<file path="src/rtl/cordic_atan2_mag_if.sv">
`default_nettype none
// ============================================================================
// Interface : cordic_atan2_mag_if
// Purpose   : Start/busy/done handshake and data bundle for the vectoring
//             CORDIC (x,y -> phase, magnitude).
// Signals   : start      - request, sampled only while the engine is idle
//             x_in/y_in  - signed Q2.14 Cartesian input
//             busy       - high from the accept cycle until done
//             done       - one-cycle result strobe
//             angle_rad  - signed Q3.14 radians, (-pi, +pi]
//             angle_deg  - signed integer degrees, (-180, +180]
//             magnitude  - unsigned Q4.14 vector length
//             zero_vec   - input vector was (0,0)
// Modports  : master (requester side), slave (CORDIC engine side)
// Revision  : 1.0 - initial release
// ============================================================================
interface cordic_atan2_mag_if;
  logic               start;
  logic signed [15:0] x_in;
  logic signed [15:0] y_in;
  logic               busy;
  logic               done;
  logic signed [17:0] angle_rad;
  logic signed [15:0] angle_deg;
  logic        [17:0] magnitude;
  logic               zero_vec;

  modport master (
    output start, x_in, y_in,
    input  busy, done, angle_rad, angle_deg, magnitude, zero_vec
  );

  modport slave (
    input  start, x_in, y_in,
    output busy, done, angle_rad, angle_deg, magnitude, zero_vec
  );
endinterface
`default_nettype wire

</file>
<file path="src/rtl/cordic_atan2_mag.sv">
`default_nettype none
// ============================================================================
// Module    : cordic_atan2_mag
// Purpose   : Iterative vectoring-mode CORDIC. Converts a Q2.14 (x,y) pair
//             into a Q3.14 phase, integer degrees and a Q4.14 magnitude,
//             one micro-rotation per clock, start/busy/done handshake.
// Ports     : clk    - clock, all logic on posedge
//             reset  - synchronous active-high reset (aborts any operation)
//             bus    - cordic_atan2_mag_if.slave handshake/data bundle
// Params    : ITER     - number of micro-rotations (1..16)
//             GAIN_Q14 - 1/K gain compensation factor, Q2.14
// Macro     : CORDIC_GAIN_COMP_EN - when defined, magnitude is multiplied by
//             GAIN_Q14 in a pipelined two-cycle POST (latency ITER+2);
//             otherwise magnitude is the raw K-scaled x and POST takes one
//             cycle (latency ITER+1).
// Revision  : 1.0 - initial release
// ============================================================================
module cordic_atan2_mag #(
  parameter int          ITER     = 16,
  parameter logic [15:0] GAIN_Q14 = 16'h26DD
) (
  input logic               clk,
  input logic               reset,
  cordic_atan2_mag_if.slave bus
);

  localparam logic signed [17:0] C_PI      = 18'sd51472;   // pi in Q3.14
  localparam logic signed [17:0] C_RAD_MIN = -18'sd51471;  // -pi + 1 LSB

  typedef enum logic [1:0] {
    S_IDLE = 2'd0,
    S_ITER = 2'd1,
    S_POST = 2'd2
  } state_t;

  function automatic logic [15:0] atan_lut(input logic [3:0] idx);
    case (idx)
      4'd0:    atan_lut = 16'h3244;
      4'd1:    atan_lut = 16'h1DAC;
      4'd2:    atan_lut = 16'h0FAE;
      4'd3:    atan_lut = 16'h07F5;
      4'd4:    atan_lut = 16'h03FF;
      4'd5:    atan_lut = 16'h0200;
      4'd6:    atan_lut = 16'h0100;
      4'd7:    atan_lut = 16'h0080;
      4'd8:    atan_lut = 16'h0040;
      4'd9:    atan_lut = 16'h0020;
      4'd10:   atan_lut = 16'h0010;
      4'd11:   atan_lut = 16'h0008;
      4'd12:   atan_lut = 16'h0004;
      4'd13:   atan_lut = 16'h0002;
      4'd14:   atan_lut = 16'h0001;
      default: atan_lut = 16'h0000;
    endcase
  endfunction

  state_t             state_q;
  logic signed [18:0] x_q, y_q;
  logic signed [17:0] z_q;
  logic        [4:0]  i_q;
  logic               zero_q;
  logic               busy_q, done_q, zvec_q;
  logic signed [17:0] rad_q;
  logic signed [15:0] deg_q;
  logic        [17:0] mag_q;

  // ---------------- pre-rotation into the right half plane ----------------
  logic signed [18:0] x_ext, y_ext, x_pre_d, y_pre_d;
  logic signed [17:0] z_pre_d;
  assign x_ext = {{3{bus.x_in[15]}}, bus.x_in};
  assign y_ext = {{3{bus.y_in[15]}}, bus.y_in};

  always_comb begin
    x_pre_d = x_ext;
    y_pre_d = y_ext;
    z_pre_d = 18'sd0;
    if (bus.x_in[15]) begin
      x_pre_d = -x_ext;
      y_pre_d = -y_ext;
      // y_in == 0 maps to +pi so the result never lands on -pi
      z_pre_d = bus.y_in[15] ? -C_PI : C_PI;
    end
  end

  // ---------------- one micro-rotation ----------------
  logic signed [18:0] x_sh, y_sh, x_d, y_d;
  logic signed [17:0] atan_v, z_d;
  assign x_sh   = x_q >>> i_q;
  assign y_sh   = y_q >>> i_q;
  assign atan_v = $signed({2'b00, atan_lut(i_q[3:0])});

  always_comb begin
    if (!y_q[18]) begin
      x_d = x_q + y_sh;
      y_d = y_q - x_sh;
      z_d = z_q + atan_v;
    end else begin
      x_d = x_q - y_sh;
      y_d = y_q + x_sh;
      z_d = z_q - atan_v;
    end
  end

  // ---------------- POST: clamp, degree conversion, magnitude ----------------
  logic signed [17:0] z_cl;
  logic signed [31:0] z_ext, deg_prod, deg_sh;
  logic signed [15:0] deg_d;

  always_comb begin
    if (z_q > C_PI)            z_cl = C_PI;
    else if (z_q < C_RAD_MIN)  z_cl = C_RAD_MIN;
    else                       z_cl = z_q;
  end

  // 3667 / 2^20 ~= 180 / (pi * 2^14); +2^19 rounds to nearest degree
  assign z_ext    = {{14{z_cl[17]}}, z_cl};
  assign deg_prod = z_ext * 32'sd3667 + 32'sd524288;
  assign deg_sh   = deg_prod >>> 20;
  assign deg_d    = (deg_sh == -32'sd180) ? 16'sd180 : deg_sh[15:0];

  logic signed [35:0] mag_src;
  logic        [17:0] mag_sat;
  logic               post_last;

`ifdef CORDIC_GAIN_COMP_EN
  // Multiplier result is registered in the first POST cycle; outputs and done
  // follow in the second so the published results never change before done.
  logic signed [35:0] x_w36, g_w36, mul_d, prod_q;
  logic               post_ph_q;
  assign x_w36 = {{17{x_q[18]}}, x_q};
  assign g_w36 = $signed({20'd0, GAIN_Q14});
  assign mul_d = x_w36 * g_w36;

  always_ff @(posedge clk) begin
    if (reset) begin
      post_ph_q <= 1'b0;
      prod_q    <= 36'sd0;
    end else if (state_q == S_POST) begin
      post_ph_q <= ~post_ph_q;
      prod_q    <= mul_d;
    end else begin
      post_ph_q <= 1'b0;
    end
  end

  assign post_last = post_ph_q;
  assign mag_src   = prod_q >>> 14;
`else
  assign post_last = 1'b1;
  assign mag_src   = {{17{x_q[18]}}, x_q};
`endif

  always_comb begin
    if (mag_src < 36'sd0)           mag_sat = 18'd0;
    else if (mag_src > 36'sd262143) mag_sat = 18'h3FFFF;
    else                            mag_sat = mag_src[17:0];
  end

  // ---------------- control FSM with registered outputs ----------------
  always_ff @(posedge clk) begin
    if (reset) begin
      state_q <= S_IDLE;
      x_q     <= 19'sd0;
      y_q     <= 19'sd0;
      z_q     <= 18'sd0;
      i_q     <= 5'd0;
      zero_q  <= 1'b0;
      busy_q  <= 1'b0;
      done_q  <= 1'b0;
      zvec_q  <= 1'b0;
      rad_q   <= 18'sd0;
      deg_q   <= 16'sd0;
      mag_q   <= 18'd0;
    end else begin
      done_q <= 1'b0;
      case (state_q)
        S_IDLE: begin
          if (bus.start) begin
            x_q     <= x_pre_d;
            y_q     <= y_pre_d;
            z_q     <= z_pre_d;
            zero_q  <= (bus.x_in == 16'sd0) && (bus.y_in == 16'sd0);
            i_q     <= 5'd0;
            busy_q  <= 1'b1;
            state_q <= S_ITER;
          end
        end
        S_ITER: begin
          x_q <= x_d;
          y_q <= y_d;
          z_q <= z_d;
          i_q <= i_q + 5'd1;
          if (i_q == 5'(ITER - 1)) state_q <= S_POST;
        end
        S_POST: begin
          if (post_last) begin
            rad_q   <= zero_q ? 18'sd0 : z_cl;
            deg_q   <= zero_q ? 16'sd0 : deg_d;
            mag_q   <= zero_q ? 18'd0  : mag_sat;
            zvec_q  <= zero_q;
            busy_q  <= 1'b0;
            done_q  <= 1'b1;
            state_q <= S_IDLE;
          end
        end
        default: state_q <= S_IDLE;
      endcase
    end
  end

  assign bus.busy      = busy_q;
  assign bus.done      = done_q;
  assign bus.angle_rad = rad_q;
  assign bus.angle_deg = deg_q;
  assign bus.magnitude = mag_q;
  assign bus.zero_vec  = zvec_q;

endmodule
`default_nettype wire
</file>
<file path="src/flat_wrapper.sv">
// flat-port wrapper written by rule: the top's interface ports become plain ports
module cordic_atan2_mag_flat 
#(
  parameter int          ITER     = 16,
  parameter logic [15:0] GAIN_Q14 = 16'h26DD
)
  (clk, reset, bus_start, bus_x_in, bus_y_in, bus_busy, bus_done, bus_angle_rad, bus_angle_deg, bus_magnitude, bus_zero_vec);
  cordic_atan2_mag_if bus_i ();
  input logic clk;
  input logic reset;
  input wire logic [$bits(bus_i.start)-1:0] bus_start;
  input wire logic [$bits(bus_i.x_in)-1:0] bus_x_in;
  input wire logic [$bits(bus_i.y_in)-1:0] bus_y_in;
  output wire logic [$bits(bus_i.busy)-1:0] bus_busy;
  output wire logic [$bits(bus_i.done)-1:0] bus_done;
  output wire logic [$bits(bus_i.angle_rad)-1:0] bus_angle_rad;
  output wire logic [$bits(bus_i.angle_deg)-1:0] bus_angle_deg;
  output wire logic [$bits(bus_i.magnitude)-1:0] bus_magnitude;
  output wire logic [$bits(bus_i.zero_vec)-1:0] bus_zero_vec;
  assign bus_i.start = bus_start;
  assign bus_i.x_in = bus_x_in;
  assign bus_i.y_in = bus_y_in;
  assign bus_busy = bus_i.busy;
  assign bus_done = bus_i.done;
  assign bus_angle_rad = bus_i.angle_rad;
  assign bus_angle_deg = bus_i.angle_deg;
  assign bus_magnitude = bus_i.magnitude;
  assign bus_zero_vec = bus_i.zero_vec;
  cordic_atan2_mag #(.ITER(ITER), .GAIN_Q14(GAIN_Q14)) u_core (.clk(clk), .reset(reset), .bus(bus_i));
endmodule
</file>
<file path="config.mk">
export PLATFORM = asap7
export DESIGN_NAME = cordic_atan2_mag_flat
export DESIGN_NICKNAME = d
export VERILOG_FILES = /design/src/rtl/cordic_atan2_mag_if.sv /design/src/rtl/cordic_atan2_mag.sv /design/src/flat_wrapper.sv
export SDC_FILE = /design/constraint.sdc
export NUM_CORES = 1
export LEC_CHECK = 0
export BUFFER_PORTS_ARGS = -buffer_cell BUFx2_ASAP7_75t_R
export CAP_MARGIN = 20
export CORE_ASPECT_RATIO = 0.7
export CORE_MARGIN = 1
export CORE_UTILIZATION = 25
export CORNER = TC
export DETAILED_ROUTE_END_ITERATION = 12
export GPL_TIMING_DRIVEN = 0
export PLACE_DENSITY_LB_ADDON = 0.25
export SLEW_MARGIN = 20
export SYNTH_ARGS = -nofsm -noshare
export SYNTH_HDL_FRONTEND = slang
export SYNTH_SLANG_ARGS = --single-unit
</file>
<file path="constraint.sdc">
# times in ps, capacitances in fF
create_clock -name clk -period 1090 [get_ports clk]
set_input_delay 163.5 -clock clk [delete_from_list [all_inputs] [get_ports clk]]
set_output_delay 163.5 -clock clk [all_outputs]
set_load 2 [all_outputs]
</file>
==> results by group, run 1 <==
Status
  – Status: complete, no violations

Clocking
  – CTS Sinks: ~130
  – CTS Hold Bufs: 0
  – CTS Buf Count: 17
  – Clock tree buffer depth: 2
  – Later-pin clock latency in the skew report: 85 ps
  – CTS H-Tree Depth: 4
  – CTS tree: done
  – Clock-pin slew on the worst setup and hold paths: 13 ps
  – Root buffer cell: BUFx8

Power
  – Sw Ratio: 0.432
  – PwrDens: 5730 mW/mm2
  – Seq pwr share: 0.112
  – Logic pwr share: 0.759
  – Leakage Power: 241 nW
  – NetSw: a little under 0.7 mW
  – Peak supply drop: 2.08 mV
  – Clock power frac: 0.128
  – Int Power: 0.886 mW

Route
  – M4 routed WL: between 1000 and 1500 um
  – Max layer used: M6
  – Total detailed-routing wirelength: 8420 um
  – DR WL/cell: between 3 and 4 um
  – DRT iter0 DRCs: 511
  – Pre-antenna DRT Iters: 6
  – Via count: 21449
  – Vias per cell: ~8.5
  – ANT nets after route: 0
  – DRT M2 WL: 3850 um
  – DR DRC count: 0
  – M3 wire length: 3270 um

Logic synthesis
  – Top-count cell post-synth: INVx1
  – Synth Warn #: 1
  – Post-synthesis cell count: 2138
  – Area leader, netlist: DFFHQNx1
  – Syn Nets: 2244
  – Syn Area/Cell: 0.116 um2
  – Mapped Area: around 250 um2
  – Async set or reset register ratio after synthesis: 0
  – Sequential area share after synthesis: 0.147
  – Flops & latches, synth: 125
  – Area contributors post-synth: DFFHQNx1 (15%), XNOR2x2 (13%), FAx1 (5.8%)
  – Yosys cell types: 44
  – Post-synth top area share: 0.147
  – Dominant synthesized flop cell: DFFHQNx1
  – Most instantiated cells after synthesis: INVx1 (258), XNOR2x2 (200), AO21x1 (141), NAND2x1 (139), BUFx2 (136)

STA
  – Final Cycle Share: 0.970
  – Slew headroom: 0.612
  – Final Hold Fails: 0
  – Setup TNS: 0 ps
  – Setup violators final: 0
  – Final Worst Setup Slack: 32.3 ps
  – Minimum clock period: 1058 ps
  – Clock Skews: 10.2 ps
  – Max Clock Freq: about 0.95 GHz
  – Slew Limit Fails: 0
  – Worst Tran Pin Value: ~120 ps

Worst setup path
  – Crit path DAT: between 1000 and 1500 ps
  – Crit-path slowest cell: OR5x1
  – Startpoint class of the critical path: flop
  – Max FO, Critical Path: 10
  – Most Frequent Cell on Critical Path: FAx1
  – Worst reg2reg setup slack: ~32 ps
  – WP data required: 1157 ps
  – Buffers & Inverters on Critical Path: 6
  – Critical path capture point type: flop
  – Crit path largest cell delay: 66 ps
  – Largest delay share family, worst path: simple AND/OR/NAND/NOR gates
  – Kind of critical path: reg2reg

Floorplanning
  – Die Area: ~0.0011 mm2
  – Die height: 28.4 um
  – IO Pins: 90
  – Num rows: 97
  – Die Width: 39.7 um
  – Initial Util: 0.252
  – Core box area: 986 um2

Layout
  – Area growth, synth to finish: 9.52%
  – Multi-input logic area: 189 um2
  – Fraction of layout cells with a size suffix above 1: 0.442
  – Finished Layout Cells: 2524
  – Fill cells: 4526
  – Reg area: between 30 and 40 um2
  – Ant diodes: 0
  – Number of nets in the layout: 2375

Placed design
  – Placed instance count: 2470
  – Port buffer count: just under 90
  – Post-place setup slack: -147 ps
  – Routability cong.: 0.655
  – Post-detail-place hpwl: 6970 um

Hold path
  – Worst hold path class: reg2reg

Global route
  – Tot GR Track Use: 0.0875
  – Largest net degree at the start of global routing: 20
  – GRT Residual Overflow: 0
  – First-pass GRT wire length: 11800 um
  – Vias in the first global route: 18190

Run
  – Max Cap Viol: 0
[area by class of cell]
class	count	share of cell area
Tap cell	243	0.0260
Clock inverter	9	0.00407
Buffer	152	0.0460
Timing Repair Buffer	115	0.0328
Inverter	259	0.0418
Sequential cell	125	0.134
Multi-Input combinational cell	1599	0.693
Clock buffer	22	0.0230
[placed cells by master, fill, tap and decap left out, types with 69 or more instances in the layout]
cell type,instances
AND2x2,114
AND3x1,69
AO21x1,137
BUFx2,214
DFFHQNx1,125
FAx1,71
INVx1,257
NAND2x1,137
NOR2x1,75
OA211x2,105
OA21x2,112
OR3x1,100
XNOR2x2,200
[final timing paths]
path / from / endpoint / cells after the start
setup / recovery: u_core.z_q[7] / u_core.bus.angle_deg[4] / 30
hold / removal: u_core.bus.angle_deg[3] / u_core.bus.angle_deg[3] / 1
setup reg to reg: u_core.z_q[7] / u_core.bus.angle_deg[4] / 30
hold reg to reg: u_core.bus.angle_deg[3] / u_core.bus.angle_deg[3] / 1
[sequential cells by signal, summed over array words and instances, names as in the netlist]
| register | count |
|---|---|
| u_core.bus.angle_deg | 9 |
| u_core.state_q | 2 |
| u_core.i_q | 5 |
| u_core.x_q | 19 |
| u_core.bus.done | 1 |
| u_core.atan_v | 14 |
| u_core.zero_q | 1 |
| u_core.bus.zero_vec | 1 |
| u_core.y_q | 19 |
| u_core.z_q | 18 |
| u_core.bus.angle_rad | 17 |
| u_core.bus.busy | 1 |
| u_core.bus.magnitude | 18 |
[power groups by stage]
stage          sequential, mW  combinational, mW  clock [mW]
2_1_floorplan           0.173              0.999           0
3_3_place_gp            0.178               1.11           0
3_5_place_dp            0.178               1.12           0
4_1_cts                 0.175               1.15       0.202
5_1_grt                 0.176               1.23       0.208
6_report                0.175               1.19       0.200
[stage by stage]
step           instance area [um2]  power (mW)  hold WS [ps]  utilization
2_1_floorplan                  249        1.17          50.5            -
3_3_place_gp                   262        1.29          52.7        0.266
3_5_place_dp                   262        1.30          52.6        0.266
4_1_cts                        271        1.53          52.7        0.275
5_1_grt                        272        1.62          54.5        0.276
6_report                       272        1.56          53.0        0.276
[repair_timing]
action | 4_1_cts | 5_1_grt
pin swaps | 8 | 12
setup buffers | 11 | 15
hold endpoints to repair | 0 | 0
endpoints found under the setup margin | 8 | 7
gates cloned | 0 | 0
gates resized for setup | 6 | 17
[layer usage]
layer	vias up	global-route usage
M7	-	0
M6	0	0.000977
M5	6	0.0133
M4	149	0.0437
M3	1593	0.139
M2	12198	0.236
M1	7503	-
[logic make-up (layout without fill, tap and decap cells)]
kind of cell    Yosys count  after routing  synth area share
compound gates          632            632             0.298
flops                   125            125             0.147
xor+xnor                241            241             0.155
simple gates            601            601             0.218
buf+inv                 414            557            0.0959
fa+ha+maj               125            125            0.0867
Note: power is estimated with default switching activity, not from simulation.
==> run 2, diff against run 1 <==
--- a/config.mk
+++ b/config.mk
@@ -7,7 +7,6 @@
 export LEC_CHECK = 0
 export BUFFER_PORTS_ARGS = -buffer_cell BUFx2_ASAP7_75t_R
 export CAP_MARGIN = 20
-export CORE_ASPECT_RATIO = 0.7
 export CORE_MARGIN = 1
 export CORE_UTILIZATION = 25
 export CORNER = TC
==> results by group, run 2 (synthesis results as in run 1) <==
STA
  – Worst Tran Pin Value: 121 ps (-3.10 ps)
  – Minimum clock period: 1053 ps (-4.54 ps)
  – Slew Limit Fails: 0 (unchanged)
  – Slew headroom: 0.621 (+0.00970)
  – Clock Skews: 7.76 ps (-2.39 ps)
  – Final Hold Fails: 0 (unchanged)
  – Final Worst Setup Slack: 36.8 ps (+4.54 ps)
  – Max Clock Freq: 0.950 GHz (+0.43%)
  – Setup violators final: 0 (unchanged)
  – RSZ-0062 raised after global routing: false
  – Final Cycle Share: 0.966 (-0.00416)

Global route
  – First-pass GRT wire length: 11200 um (-4.3%)
  – Largest net degree at the start of global routing: 20 (unchanged)
  – Vias in the first global route: 18107 (-0.46%)
  – Tot GR Track Use: 0.0831 (-0.00437)
  – GRT Residual Overflow: 0 (unchanged)

Hold path
  – Hold Startpoint: u_core.bus.angle_deg[6]
  – WHS Endpoint: u_core.bus.angle_deg[6]
  – Worst Hold Depth: 1 (unchanged)
  – Worst hold path class: reg2reg

Layout
  – Ant diodes: 0 (unchanged)
  – Fraction of layout cells with a size suffix above 1: 0.438 (-0.00436)
  – Final instance area: 273 um2 (+0.24%)
  – Commonest non-fill, non-tap cell in the layout: INVx1
  – Number of nets in the layout: 2367 (-0.34%)
  – Biggest regs: u_core.x_q: 19 flops, u_core.y_q: 19 flops
  – Area growth, synth to finish: 9.79%
  – Core Util, Final: 0.277 (+0.000587)
  – Most frequent cells in the layout: INVx1 (258), BUFx2 (217), XNOR2x2 (200)

Route
  – M4 routed WL: 611 um (-46%)
  – ANT nets after route: 0 (unchanged)
  – DRT iter0 DRCs: 508 (-0.59%)
  – DRT M2 WL: 3060 um (-21%)
  – Via count: 20631 (-3.8%)
  – Total detailed-routing wirelength: 7880 um (-6.3%)
  – DR DRC count: 0 (unchanged)
  – Vias per cell: 8.04 (-5.4%)
  – Pre-antenna DRT Iters: 4 (-2)
  – DR WL/cell: 3.07 um (-7.8%)
  – M3 wire length: 4040 um (+23%)

Worst setup path
  – Startpoint class of the critical path: flop
  – Worst R2R Start: u_core.z_q[4]
  – R2R depth: 28 (-6.7%)
  – Largest delay share family, worst path: simple AND/OR/NAND/NOR gates
  – Worst reg2reg setup slack: 37 ps (+5 ps)
  – Crit path DAT: 1122 ps (-3 ps)
  – WP data required: 1159 ps (+2 ps)
  – Buffers & Inverters on Critical Path: 4 (-2)
  – Kind of critical path: reg2reg
  – Crit path largest cell delay: 72 ps (+6 ps)
  – Most Frequent Cell on Critical Path: FAx1
  – R2r endpoint: u_core.bus.angle_deg[7]
  – Critical path capture point type: flop
  – Max FO, Critical Path: 10 (unchanged)
  – Crit-path slowest cell: FAx1

Clocking
  – CTS Sinks: 125 (unchanged)
  – CTS Buf Count: 17 (unchanged)
  – CTS tree: done
  – Clock-pin slew on the worst setup and hold paths: 14 ps (about the same)
  – CTS Hold Bufs: 0 (unchanged)
  – CTS H-Tree Depth: 4 (unchanged)
  – Clock tree buffer depth: 2 (unchanged)
  – Root buffer cell: BUFx8
  – Later-pin clock latency in the skew report: 85 ps (about the same)

Power
  – Leakage Power: 239 nW (-0.96%)
  – PwrDens: 5530 mW/mm2 (-3.4%)
  – Peak supply drop: 2.29 mV (+10%)

Placed design
  – Post-detail-place hpwl: 6450 um (-7.4%)
  – Port buffer count: 89 (unchanged)
  – Post-place setup slack: -122 ps (+24.8 ps)
  – Post-place instance area: 264 um2 (+0.53%)
  – Routability cong.: 0.612 (-6.5%)

Floorplanning
  – Initial Util: 0.252 (about the same)
  – Die height: 33.5 um (+18%)
  – Die Area: 0.00113 mm2 (-0.18%)
  – Num rows: 116 (+20%)
  – Core box area: 986 um2 (about the same)
  – Die Width: 33.5 um (-16%)
  – IO Pins: 90 (unchanged)

Run
  – Max Cap Viol: 0 (unchanged)

Status
  – Status: complete, no violations
==> run 2: worst max path at each step <==
stage	endpoint	slack, ps	cells after the start	start
floorplan	u_core.bus.angle_deg[4]	10	28	u_core.z_q[14]
global placement	u_core.bus.angle_deg[5]	-119	28	u_core.z_q[4]
detailed placement	u_core.bus.angle_deg[7]	-122	28	u_core.z_q[4]
CTS	u_core.bus.angle_deg[7]	3	29	u_core.z_q[4]
global route	u_core.bus.angle_deg[7]	2	31	u_core.z_q[5]
finish	u_core.bus.angle_deg[7]	37	28	u_core.z_q[4]
==> run 2: what timing repair did <==
action | 4_1_cts | 5_1_grt
hold endpoints to repair | 0 | 0
setup buffers | 10 | 7
endpoints found under the setup margin | 7 | 7
gates resized for setup | 3 | 7
pin swaps | 9 | 10
==> run 2: cell type report <==
type                       instances  area (um2)
clock buffer                      18        5.38
clock inverter                    14        2.38
multi-input combinational       1599         189
timing repair buffer             106        8.03
buffer                           153        12.5
fill                            4536         713
sequential                       125        36.5
tap                              291        8.49
inverter                         259        11.4
==> run 2: per-stage QoR <==
step	hold slack [ps]	power (mW)	setup TNS, ps	std cells
after global routing	54.1	1.57	0	2565
after CTS	52.8	1.50	0	2558
after floorplan	50.5	1.17	0	2138
final	52.4	1.51	0	2565
after global placement	52.4	1.28	-691	2518
after detailed placement	52.7	1.29	-715	2518
==> run 2: per-layer routing <==
metal | vias to the layer above | share of wire | global-route usage
M7 | - | 0 | 0
M6 | 0 | 0 | 0
M5 | 2 | 0.022 | 0.0142
M3 | 1182 | 0.51 | 0.178
M2 | 11830 | 0.39 | 0.190
M1 | 7489 | - | -
M4 | 128 | 0.077 | 0.0180
==> run 2: report_power, final <==
| group | leakage (nW) | switching [mW] | internal (mW) | total, mW |
|---|---|---|---|---|
| Sequential | 27.8 | 0.0165 | 0.157 | 0.174 |
| Combinational | 201 | 0.559 | 0.584 | 1.14 |
| Clock | 10.5 | 0.0820 | 0.113 | 0.195 |
| Total | 239 | 0.657 | 0.854 | 1.51 |
